[src/rtl/cntr_ctrl_if.sv]
// Control/status bundle for the prescaled counter: run controls in, count and pulses out.
interface cntr_ctrl_if #(
    parameter int COUNT_WIDTH    = 4,
    parameter int PRESCALE_WIDTH = 4
);
    logic                      start;
    logic                      stop;
    logic                      pause;
    logic                      auto_reload;
    logic [COUNT_WIDTH-1:0]    limit;
    logic [PRESCALE_WIDTH-1:0] prescale;
    logic [COUNT_WIDTH-1:0]    count;
    logic                      tick;
    logic                      done;
    logic                      busy;

    modport master (
        output start, stop, pause, auto_reload, limit, prescale,
        input  count, tick, done, busy
    );

    modport slave (
        input  start, stop, pause, auto_reload, limit, prescale,
        output count, tick, done, busy
    );
endinterface

[src/rtl/cntr_ctrl.sv]
// Prescaled up-counter with one-shot/periodic modes, pause and abort; all outputs registered.
module cntr_ctrl #(
    parameter int COUNT_WIDTH    = 4,
    parameter int PRESCALE_WIDTH = 4
) (
    input  logic        clk,
    input  logic        rst,
    cntr_ctrl_if.slave  bus
);

    typedef enum logic [1:0] {
        S_IDLE = 2'd0,
        S_RUN  = 2'd1,
        S_HOLD = 2'd2,
        S_DONE = 2'd3
    } state_e;

    state_e                    state_q, state_d;
    logic [COUNT_WIDTH-1:0]    count_q, count_d;
    logic [COUNT_WIDTH-1:0]    limit_q, limit_d;
    logic [PRESCALE_WIDTH-1:0] pre_q, pre_d;
    logic [PRESCALE_WIDTH-1:0] prescale_q, prescale_d;
    logic                      reload_q, reload_d;
    logic                      tick_q, tick_d;
    logic                      done_q, done_d;
    logic                      busy_q, busy_d;

    logic pre_wrap;
    logic at_limit;
    logic term_tick;

    assign pre_wrap  = (pre_q == prescale_q);
    assign at_limit  = (count_q == limit_q);
    // A terminal tick in RUN completes even when pause arrives on the same cycle.
    assign term_tick = (state_q == S_RUN) && pre_wrap && at_limit;

    always_comb begin
        state_d    = state_q;
        count_d    = count_q;
        pre_d      = pre_q;
        limit_d    = limit_q;
        prescale_d = prescale_q;
        reload_d   = reload_q;
        tick_d     = 1'b0;
        done_d     = 1'b0;

        if (bus.stop) begin
            state_d = S_IDLE;
            count_d = '0;
            pre_d   = '0;
        end else begin
            unique case (state_q)
                S_IDLE, S_DONE: begin
                    if (bus.start) begin
                        limit_d    = bus.limit;
                        prescale_d = bus.prescale;
                        reload_d   = bus.auto_reload;
                        count_d    = '0;
                        pre_d      = '0;
                        state_d    = S_RUN;
                    end
                end
                S_RUN, S_HOLD: begin
                    if (bus.pause && !term_tick) begin
                        state_d = S_HOLD;
                    end else begin
                        // Leaving HOLD advances on the same edge so a pause costs exactly its length.
                        state_d = S_RUN;
                        if (pre_wrap) begin
                            pre_d  = '0;
                            tick_d = 1'b1;
                            if (at_limit) begin
                                done_d = 1'b1;
                                if (reload_q) begin
                                    count_d = '0;
                                    state_d = bus.pause ? S_HOLD : S_RUN;
                                end else begin
                                    state_d = S_DONE;
                                end
                            end else begin
                                count_d = count_q + 1'b1;
                            end
                        end else begin
                            pre_d = pre_q + 1'b1;
                        end
                    end
                end
                default: state_d = S_IDLE;
            endcase
        end

        busy_d = (state_d == S_RUN) || (state_d == S_HOLD);
    end

    always_ff @(posedge clk) begin
        if (rst) begin
            state_q    <= S_IDLE;
            count_q    <= '0;
            pre_q      <= '0;
            limit_q    <= '0;
            prescale_q <= '0;
            reload_q   <= 1'b0;
            tick_q     <= 1'b0;
            done_q     <= 1'b0;
            busy_q     <= 1'b0;
        end else begin
            state_q    <= state_d;
            count_q    <= count_d;
            pre_q      <= pre_d;
            limit_q    <= limit_d;
            prescale_q <= prescale_d;
            reload_q   <= reload_d;
            tick_q     <= tick_d;
            done_q     <= done_d;
            busy_q     <= busy_d;
        end
    end

    assign bus.count = count_q;
    assign bus.tick  = tick_q;
    assign bus.done  = done_q;
    assign bus.busy  = busy_q;

endmodule

[src/flat_wrapper.sv]
// flat-port wrapper written by rule: the top's interface ports become plain ports
module cntr_ctrl_flat 
#(
    parameter int COUNT_WIDTH    = 4,
    parameter int PRESCALE_WIDTH = 4
)
  (clk, rst, bus_start, bus_stop, bus_pause, bus_auto_reload, bus_limit, bus_prescale, bus_count, bus_tick, bus_done, bus_busy);
  cntr_ctrl_if #(.COUNT_WIDTH(COUNT_WIDTH), .PRESCALE_WIDTH(PRESCALE_WIDTH)) bus_i ();
  input  logic clk;
  input  logic rst;
  input wire logic [$bits(bus_i.start)-1:0] bus_start;
  input wire logic [$bits(bus_i.stop)-1:0] bus_stop;
  input wire logic [$bits(bus_i.pause)-1:0] bus_pause;
  input wire logic [$bits(bus_i.auto_reload)-1:0] bus_auto_reload;
  input wire logic [$bits(bus_i.limit)-1:0] bus_limit;
  input wire logic [$bits(bus_i.prescale)-1:0] bus_prescale;
  output wire logic [$bits(bus_i.count)-1:0] bus_count;
  output wire logic [$bits(bus_i.tick)-1:0] bus_tick;
  output wire logic [$bits(bus_i.done)-1:0] bus_done;
  output wire logic [$bits(bus_i.busy)-1:0] bus_busy;
  assign bus_i.start = bus_start;
  assign bus_i.stop = bus_stop;
  assign bus_i.pause = bus_pause;
  assign bus_i.auto_reload = bus_auto_reload;
  assign bus_i.limit = bus_limit;
  assign bus_i.prescale = bus_prescale;
  assign bus_count = bus_i.count;
  assign bus_tick = bus_i.tick;
  assign bus_done = bus_i.done;
  assign bus_busy = bus_i.busy;
  cntr_ctrl #(.COUNT_WIDTH(COUNT_WIDTH), .PRESCALE_WIDTH(PRESCALE_WIDTH)) u_core (.clk(clk), .rst(rst), .bus(bus_i));
endmodule
[config.mk]
export PLATFORM = ihp-sg13g2
export DESIGN_NAME = cntr_ctrl_flat
export DESIGN_NICKNAME = d
export VERILOG_FILES = /design/src/rtl/cntr_ctrl_if.sv /design/src/rtl/cntr_ctrl.sv /design/src/flat_wrapper.sv
export SDC_FILE = /design/constraint.sdc
export NUM_CORES = 1
export LEC_CHECK = 0
export ABC_CLOCK_PERIOD_IN_PS = 1850
export BUFFER_PORTS_ARGS = -buffer_cell sg13g2_buf_2
export CAP_MARGIN = 10
export CORE_MARGIN = 20
export CORE_UTILIZATION = 40
export DETAILED_ROUTE_END_ITERATION = 10
export PLACE_DENSITY_LB_ADDON = 0.25
export SETUP_SLACK_MARGIN = 0.5
export SYNTH_ARGS = -nofsm -noshare
export SYNTH_HDL_FRONTEND = slang
export SYNTH_SLANG_ARGS = --single-unit
[constraint.sdc]
create_clock -name clk -period 1.85 [get_ports clk]
set_input_delay 0.37 -clock clk [delete_from_list [all_inputs] [get_ports clk]]
set_output_delay 0.37 -clock clk [all_outputs]
set_load 0.01 [all_outputs]
==> impl_metrics.json, run 1 <==
{
  "status": "complete, no violations",
  "wl_um": 4630,
  "fin_util_pct": 48.7,
  "clk_latency_ns": 0.19,
  "seq_area_frac_synth_pct": 43.6,
  "dpl_cell_area_um2": 2760,
  "drc": 0,
  "layout_setup_ws_ns": 0.594,
  "finalSetupTns_ns": 0,
  "worst_setup_path_end_kind": "register",
  "die_w_um": 119,
  "dp_slack_ns": 0.456,
  "period_needed_ns": 1.26,
  "drt-vias-per-instance": 5.88,
  "fp.dieH_um": 119,
  "dr_wl_metal4_um": 188,
  "grt_start_max_net_pins": 9,
  "cellPowerDensity_nw_per_um2": 347,
  "fin_crit_sh_pct": 67.9,
  "area_growth_pct": 16.6,
  "fmax_ghz": 0.796,
  "cp.arrival_ns": 1.30,
  "yosysWarnings": 1,
  "numPortBuffers": 20,
  "worstSetupPathType": "reg2reg",
  "rows": 20,
  "yosys.area.top_type": "dfrbpq_1",
  "overflow": 0,
  "skew_ns": 0.00420,
  "n_tap_cell": 0,
  "tightest_slew_ns": 0.347,
  "drtAntennaViolNets": 0,
  "final_cell_area_um2": 2880,
  "cts_buffers": 5,
  "clock_path_buffers": 2,
  "grt_pass1_wl_um": 7290,
  "power_w": 0.00100,
  "syn_area_per_cell_um2": 15.0,
  "htreeDepth": 2,
  "path_clk_slew_ns": 0.05,
  "dr.pass1.iters": 4,
  "cp.required_ns": 1.89,
  "io_pins": 21,
  "yosysUniqueCellTypes": 29,
  "drv_cap": 0,
  "syn_area_um2": 2470,
  "antenna_found_initial": 0,
  "synth_area_leaders": "dfrbpq_1 44%, nand2_1 9.1%, a21oi_1 7.7%",
  "fp.coreArea_um2": 5910,
  "setup-violations-final": 0,
  "wl_metal2_um": 2400,
  "hold_class": "in2reg",
  "cts_hold_buf": 0,
  "cts_root_buffer": "buf_4",
  "drt_iter0_drc": 105,
  "cts_tree": "built",
  "hpwl_um": 3450,
  "grt_pass1_vias": 1271,
  "synth-seq-cells": 22,
  "slew_viol_final": 0,
  "critPathLaunchType": "register",
  "num_antenna_cells": 0,
  "synth_flop_cell": "dfrbpq_1",
  "gp_congestion": 0.502,
  "track_usage_pct": 4.65,
  "finalHoldViolations": 0,
  "vias": 1270,
  "drv_fanout": 0,
  "dieArea_um2": 14100,
  "cts.sinks": 22,
  "wl_per_cell_um": 21.4,
  "worstPathMaxFanout": 7,
  "slew_headroom_pct": 86.2,
  "start_util_pct": 41.8,
  "metal3_length_um": 2040,
  "syn_inst": 165,
  "peakVddDrop_uv": 2720,
  "synth_top_cell_area_share_pct": 43.6,
  "p_leak_nw": 195,
  "drive_above_1_share_pct": 14.8,
  "final_net_count": 230,
  "rsz0062_at_grt": "false"
}
per-stage QoR:
stage | cells | hold WS (ns)
2_1_floorplan | 186 | 0.283
3_3_place_gp | 205 | 0.302
3_5_place_dp | 205 | 0.305
4_1_cts | 213 | 0.299
5_1_grt | 216 | 0.300
6_report | 216 | 0.312
area by class of cell:
cell class	count	area (um^2)
Multi-Input combinational cell	128	1260
Sequential cell	22	1080
Fill cell	375	3030
Timing Repair Buffer	31	265
Clock buffer	5	72.6
Tie cell	22	160
Clock inverter	2	10.9
Inverter	6	32.7
cells by family after synthesis:
logic type	count (synthesis)	synth area share, %
compound gates	37	15.0
flops	22	43.6
simple gates	81	30.0
buf+inv	14	5.29
other cells	1	0.294
xor+xnor	10	5.87
metal layers:
layer	global-route usage [%]	part of all wire, %	up-vias
Metal5	0	0	-
Metal4	0	4.1	0
Metal3	7.67	44	39
Metal1	-	-	680
Metal2	11.4	52	551
synth_stat cells, types with 4 or more instances:
library cell,n
buf_2,4
nor3_1,14
a21oi_1,21
xnor2_1,9
nand3_1,5
dfrbpq_1,22
inv_1,6
nor4_1,4
o21ai_1,8
a221oi_1,4
nand2_1,31
nor2_1,5
state kept, by name, indices dropped and copies added (netlist names):
register           count
u_core.state_q         2
u_core.bus.count       4
u_core.pre_q           4
u_core.bus.tick        1
u_core.prescale_q      4
u_core.reload_q        1
u_core.bus.done        1
u_core.bus.busy        1
u_core.limit_q         4
timing repair:
| action | 4_1_cts | 5_1_grt |
|---|---|---|
| pin swaps | 1 | 1 |
| setup endpoints to repair | 4 | 10 |
| gates resized for setup | 0 | 3 |
| setup buffers | 1 | 3 |
where the power goes:
group	switching (W)	internal, W
clock network	0.000108	0.000103
logic	0.0000748	0.0000465
registers	0.00000875	0.000660
cell usage in the layout, fill, tap and decap left out, types with 2 or more instances in the layout:
cell type | synthesis | final
inv_1 | 6 | 8
o21ai_1 | 8 | 8
nand3_1 | 5 | 5
buf_2 | 4 | 22
buf_4 | 0 | 5
a221oi_1 | 4 | 4
nor3_1 | 14 | 14
or3_1 | 3 | 3
nand2_1 | 31 | 31
dfrbpq_1 | 22 | 22
a21oi_1 | 21 | 20
tiehi | 1 | 22
nor2_1 | 5 | 5
or2_1 | 3 | 3
nor4_1 | 4 | 4
nand4_1 | 3 | 3
nand3b_1 | 3 | 3
nand2b_1 | 2 | 2
xnor2_1 | 9 | 9
nor3_2 | 2 | 2
a21o_1 | 3 | 3
buf_1 | 2 | 9
critical path, stage by stage, from the launching register on:
cell	delay, ns
dfrbpq_1	0.26
xnor2_1	0.13
and4_1	0.25
nor3_1	0.12
a21o_1	0.18
a221oi_1	0.17
worst paths after layout:
check | start | end | slack, ns | depth (start not counted)
setup reg to reg | u_core.bus.count[0]$_SDFFE_PP0P_ | u_core.bus.count[3]$_SDFFE_PP0P_ | 0.59 | 5
hold / removal | rst | u_core.prescale_q[0]$_SDFFE_PP0P_ | 0.31 | 2
hold reg to reg | u_core.limit_q[0]$_SDFFE_PP0P_ | u_core.limit_q[0]$_SDFFE_PP0P_ | 0.31 | 2
setup / recovery | u_core.bus.count[0]$_SDFFE_PP0P_ | u_core.bus.count[3]$_SDFFE_PP0P_ | 0.59 | 5
(Power assumes the default switching activity.)
==> run 2: changes to the inputs <==
Settings changed: ABC_AREA set to 1, ABC_CLOCK_PERIOD_IN_PS 1850 to 1100.
Clock period 1.85 ns to 1.1 ns, I/O delays scaled along.
==> run 2 against run 1 <==
  * Flip-flop and latch count did not move
  * Final cell count rose by 6.9%
  * Synthesized area fell by 9.8%
  * The run now ends with negative setup slack unresolved
  * Critical path depth rose by 6
  * Die area fell by 6.6%
  * First-iteration DRC count fell by 22%
  * Final area rose by 10%
==> impl_metrics.json, run 2 <==
{
  "status": "finished, violations left",
  "violations": "negative setup slack",
  "synthTopCellsByCount": "22 x dfrbpq_1, 18 x inv_1, 17 x nor2_1",
  "wl_per_cell_um": 18.8,
  "cts_root_buffer": "buf_4",
  "setup-violations-final": 10,
  "worst_setup_path_end_kind": "register",
  "htreeDepth": 2,
  "hpwl_um": 3160,
  "metal3_length_um": 1880,
  "synth.most_common_cell": "dfrbpq_1",
  "fin_crit_sh_pct": 109,
  "syn_inst": 150,
  "synth_area_leaders": "dfrbpq_1 48%, a21oi_1 6.5%, xnor2_1 6.5%",
  "cts.sinks": 22,
  "wl_um": 4350,
  "critPathLaunchType": "register",
  "p_leak_nw": 156,
  "rsz0062_at_grt": "true",
  "die_w_um": 115,
  "synth-seq-cells": 22,
  "area_growth_pct": 42.5,
  "finalHoldViolations": 0,
  "worstSetupPathType": "reg2reg",
  "seqPwrFrac_pct": 61.1,
  "track_usage_pct": 4.84,
  "final_net_count": 244,
  "rows": 19,
  "cts_tree": "built",
  "slew_headroom_pct": 93.4,
  "num-fill-cells": 290,
  "skew_ns": 0.00341,
  "syn_area_um2": 2230,
  "grt_start_max_net_pins": 9,
  "drive_above_1_share_pct": 35.5,
  "overflow": 0,
  "p_sw_w": 0.000386,
  "drtAntennaViolNets": 0,
  "grt_pass1_wl_um": 6780,
  "fp.dieH_um": 115,
  "most-common-layout-cells": "24 x buf_2, 22 x tiehi, 21 x buf_1",
  "grt_pass1_vias": 1149,
  "power_frac_clock_pct": 18.8,
  "period_needed_ns": 1.20,
  "fmax_ghz": 0.833,
  "tightest_slew_ns": 0.166,
  "syn_area_per_cell_um2": 14.9,
  "yosysWarnings": 1,
  "synth_top_cell_area_share_pct": 48.4,
  "num_antenna_cells": 0,
  "drt_iter0_drc": 82,
  "power_w": 0.00190,
  "yosys.area.top_type": "dfrbpq_1",
  "swShare_pct": 20.4,
  "final_cell_area_um2": 3180,
  "n_tap_cell": 0,
  "drt-vias-per-instance": 5.02,
  "dieArea_um2": 13100,
  "power_frac_comb_pct": 20.1,
  "cp.arrival_ns": 1.27,
  "gp_congestion": 0.517,
  "synth_flop_cell": "dfrbpq_1",
  "clk_latency_ns": 0.19,
  "fp.coreArea_um2": 5340,
  "slew_viol_final": 0,
  "cts_buffers": 5,
  "hold_class": "in2reg",
  "antenna_found_initial": 0,
  "p_int_w": 0.00151,
  "yosysUniqueCellTypes": 23,
  "start_util_pct": 41.7,
  "io_pins": 21,
  "worstPathMaxFanout": 3,
  "layout_setup_ws_ns": -0.101,
  "dr_wl_metal4_um": 155,
  "drv_cap": 0,
  "path_clk_slew_ns": 0.04,
  "vias": 1160,
  "clock_path_buffers": 2,
  "numPortBuffers": 20,
  "dr.pass1.iters": 6,
  "wl_metal2_um": 2310,
  "peakVddDrop_uv": 11000,
  "fin_util_pct": 59.4,
  "final_common_cell": "buf_2",
  "cellPowerDensity_nw_per_um2": 597,
  "drc": 0,
  "cp.required_ns": 1.17,
  "drv_fanout": 0,
  "whs_ns": 0.169,
  "dpl_cell_area_um2": 2740,
  "seq_area_frac_synth_pct": 48.4
}
## run 2: power by group through the flow
stage	Combinational [W]	Sequential, W	Clock, W
global placement	0.000280	0.00117	0
CTS	0.000328	0.00116	0.000369
finish	0.000381	0.00116	0.000357
floorplan	0.000193	0.00117	0
global route	0.000416	0.00116	0.000397
detailed placement	0.000286	0.00117	0
## run 2: cell type report
cell class	instances	area, um^2	share of cell area [%]
repair buffers	55	635	20.0
inverters	20	116	3.66
clock inverters	2	10.9	0.343
flip-flops and latches	22	1100	34.6
tie cells	22	160	5.03
multi-input cells	104	1080	33.9
clock buffers	6	79.8	2.51
## run 2: cell families (layout without fill, tap and decap cells)
| logic type | Yosys count | in the layout | synth area share, % |
|---|---|---|---|
| compound gates | 28 | 28 | 11.6 |
| xor+xnor | 12 | 12 | 7.82 |
| buf+inv | 23 | 83 | 7.08 |
| flops | 22 | 22 | 48.4 |
| other cells | 1 | 22 | 0.326 |
| simple gates | 64 | 64 | 24.8 |
## run 2: worst max-delay path, cell delays in order (launching register included)
cell and delay (ns):
dfrbpq_2 0.20, xnor2_1 0.09, nand2_1 0.07, nor2_2 0.08, buf_1 0.08, buf_2 0.08, nor2_2 0.03, a21oi_2 0.07
nand3_1 0.13, buf_2 0.12, nor2b_2 0.09, nor2_2 0.05
## run 2: layer usage
layer   up-vias  part of all wire, %  global-route usage, %
Metal4        0                  3.6                      0
Metal5        -                    0                      0
Metal2      484                   53                   12.2
Metal1      641                    -                      -
Metal3       35                   43                   7.70
## run 2: repair_timing
action | in CTS | in global routing
hold buffers | 0 | 0
pin swaps | 14 | 12
resized for setup | 19 | 19
endpoints found under the setup margin | 29 | 29
setup buffers | 7 | 9
## run 2: worst paths after layout
path	depth (start not counted)	slack [ns]	end	start
min	2	0.17	u_core.state_q[0]$_SDFF_PP0_	rst
min reg2reg	2	0.31	u_core.limit_q[1]$_SDFFE_PP0P_	u_core.limit_q[1]$_SDFFE_PP0P_
max	11	-0.10	u_core.bus.count[3]$_SDFFE_PP0P_	u_core.pre_q[3]$_SDFFE_PP0P_
max reg2reg	11	-0.10	u_core.bus.count[3]$_SDFFE_PP0P_	u_core.pre_q[3]$_SDFFE_PP0P_
## run 2: metrics by stage
stage,instances,setup TNS (ns),setup slack [ns]
after floorplan,171,0,0.00110
after global placement,207,0,0.00124
after detailed placement,207,-0.153,-0.0541
after CTS,222,-0.135,-0.0358
after global routing,231,-1.85,-0.217
final,231,-0.705,-0.101
==> run 3: changes to the inputs <==
Settings changed: ABC_CLOCK_PERIOD_IN_PS 1100 to 1260.
Clock period 1.1 ns to 1.26 ns, I/O delays scaled along.
==> run 3 against run 2 <==
  * The run now ends clean
  * Worst hold slack better by 0.034 ns
  * Register-to-register slack gained 0.20 ns
  * Combinational power decreased by 13%
  * Die area is the same
  * Setup slack better by 0.20 ns
  * Clock power down 11%
  * Via count is 1.6% higher
  * Count of clock-buffer cells in the layout unchanged
  * Core utilization increased by 1.2 points
  * Critical path type unchanged
  * Largest power group unchanged
==> impl_metrics.json, run 3 (synthesized netlist as in run 2, its figures left out) <==
{
  "dr.pass1.iters": 4,
  "slowest_delay_ns": 0.19,
  "overflow": 0,
  "ff2ff_path_depth": 10,
  "num-fill-cells": 291,
  "tightest_slew_ns": 0.200,
  "path_cells": "xnor2_1, nand2_1, nor2_2, nand3_1, nand3_1, buf_1, buf_1, buf_1, a21oi_2, nor3_2",
  "path_clk_slew_ns": 0.05,
  "rsz0062_at_grt": "true",
  "whs_path_depth": 2,
  "dp_slack_ns": 0.0635,
  "drc": 0,
  "n_tap_cell": 0,
  "numPortBuffers": 20,
  "fp.coreArea_um2": 5340,
  "drive_above_1_share_pct": 38.0,
  "drt-vias-per-instance": 4.97,
  "finalHoldViolations": 0,
  "cp.required_ns": 1.33,
  "cellPowerDensity_nw_per_um2": 514,
  "cts_hold_buf": 0,
  "hold_class": "in2reg",
  "grt_pass1_wl_um": 6970,
  "worst_setup_path_end_kind": "register",
  "antenna_found_initial": 0,
  "fmax_ghz": 0.862,
  "status": "complete, no violations",
  "drt_iter0_drc": 71,
  "period_needed_ns": 1.16,
  "most-common-layout-cells": "29 x buf_1, 23 x buf_2, 22 x tiehi",
  "dpl_cell_area_um2": 2660,
  "drv_cap": 0,
  "worstPathMaxFanout": 5,
  "critPathLaunchType": "register",
  "worstSetupPathType": "reg2reg",
  "gp_congestion": 0.515,
  "crit_family": "simple AND/OR/NAND/NOR gates",
  "clock_path_buffers": 2,
  "hpwl_um": 3200,
  "final_cell_area_um2": 3240,
  "finalSetupTns_ns": 0,
  "fp.dieH_um": 115,
  "top_layer": "Metal4",
  "slew_headroom_pct": 92.0,
  "setup-violations-final": 0,
  "peakVddDrop_uv": 4910,
  "io_pins": 21,
  "slew_viol_final": 0,
  "die_w_um": 115,
  "path_common_cell": "buf_1",
  "start_util_pct": 41.7,
  "grt_pass1_vias": 1207,
  "cts_buffers": 5,
  "dr_wl_metal4_um": 140,
  "wl_per_cell_um": 18.3,
  "grt_start_max_net_pins": 9,
  "wl_um": 4330,
  "final_common_cell": "buf_1",
  "path_depth": 10,
  "rows": 19,
  "fin_crit_sh_pct": 92.1,
  "cts_tree": "built",
  "slowest_stage": "dfrbpq_2",
  "layout_setup_ws_ns": 0.100,
  "htreeDepth": 2,
  "drv_fanout": 0,
  "metal3_length_um": 1990,
  "cts_root_buffer": "buf_4",
  "cts.sinks": 22,
  "wl_metal2_um": 2210,
  "track_usage_pct": 4.89,
  "vias": 1179,
  "area_growth_pct": 45.3,
  "cp.arrival_ns": 1.23,
  "final_net_count": 250,
  "num_antenna_cells": 0,
  "dieArea_um2": 13100,
  "skew_ns": 0.00395,
  "clk_latency_ns": 0.19,
  "drtAntennaViolNets": 0,
  "cp_num_buf_inv": 3,
  "p_leak_nw": 152
}
run 3: what timing repair did:
item,CTS,global route
gates cloned,0,0
gates resized for setup,27,23
setup buffers,18,12
pin swaps,12,16
setup endpoints to repair,26,26
run 3: final timing paths:
path	slack (ns)	start	endpoint
max reg2reg	0.1	u_core.prescale_q[0]$_SDFFE_PP0P_	u_core.pre_q[0]$_SDFFE_PP0P_
max	0.1	u_core.prescale_q[0]$_SDFFE_PP0P_	u_core.pre_q[0]$_SDFFE_PP0P_
min reg2reg	0.31	u_core.limit_q[3]$_SDFFE_PP0P_	u_core.limit_q[3]$_SDFFE_PP0P_
min	0.20	rst	u_core.state_q[0]$_SDFF_PP0_
run 3: area by class of cell:
cell class                      instances  area (um^2)  share of cell area [%]
Multi-Input combinational cell        104         1100                    34.1
Sequential cell                        22         1100                    34.1
Timing Repair Buffer                   61          660                    20.4
Tie cell                               22          160                    4.93
Inverter                               20          116                    3.59
Clock buffer                            6         79.8                    2.47
Clock inverter                          2         10.9                   0.336
run 3: where the power goes:
part / switching (W) / internal, W
clock: 0.000159 / 0.000160
sequential: 0.0000155 / 0.000997
combinational: 0.000170 / 0.000160
run 3: per-layer routing:
metal   GRT usage (%)  up-vias
Metal1              -      657
Metal3           7.98       30
Metal4              0        0
Metal2           12.1      492
Metal5              0        -
run 3: through the flow:
| step | hold WS, ns | instances | power (W) | utilization (%) |
|---|---|---|---|---|
| 6_report | 0.203 | 237 | 0.00166 | 60.6 |
| 5_1_grt | 0.193 | 237 | 0.00174 | 60.6 |
| 4_1_cts | 0.202 | 225 | 0.00162 | 56.2 |
| 3_5_place_dp | 0.298 | 199 | 0.00125 | 49.8 |
| 3_3_place_gp | 0.295 | 199 | 0.00125 | 49.8 |
| 2_1_floorplan | 0.275 | 171 | 0.00119 | - |
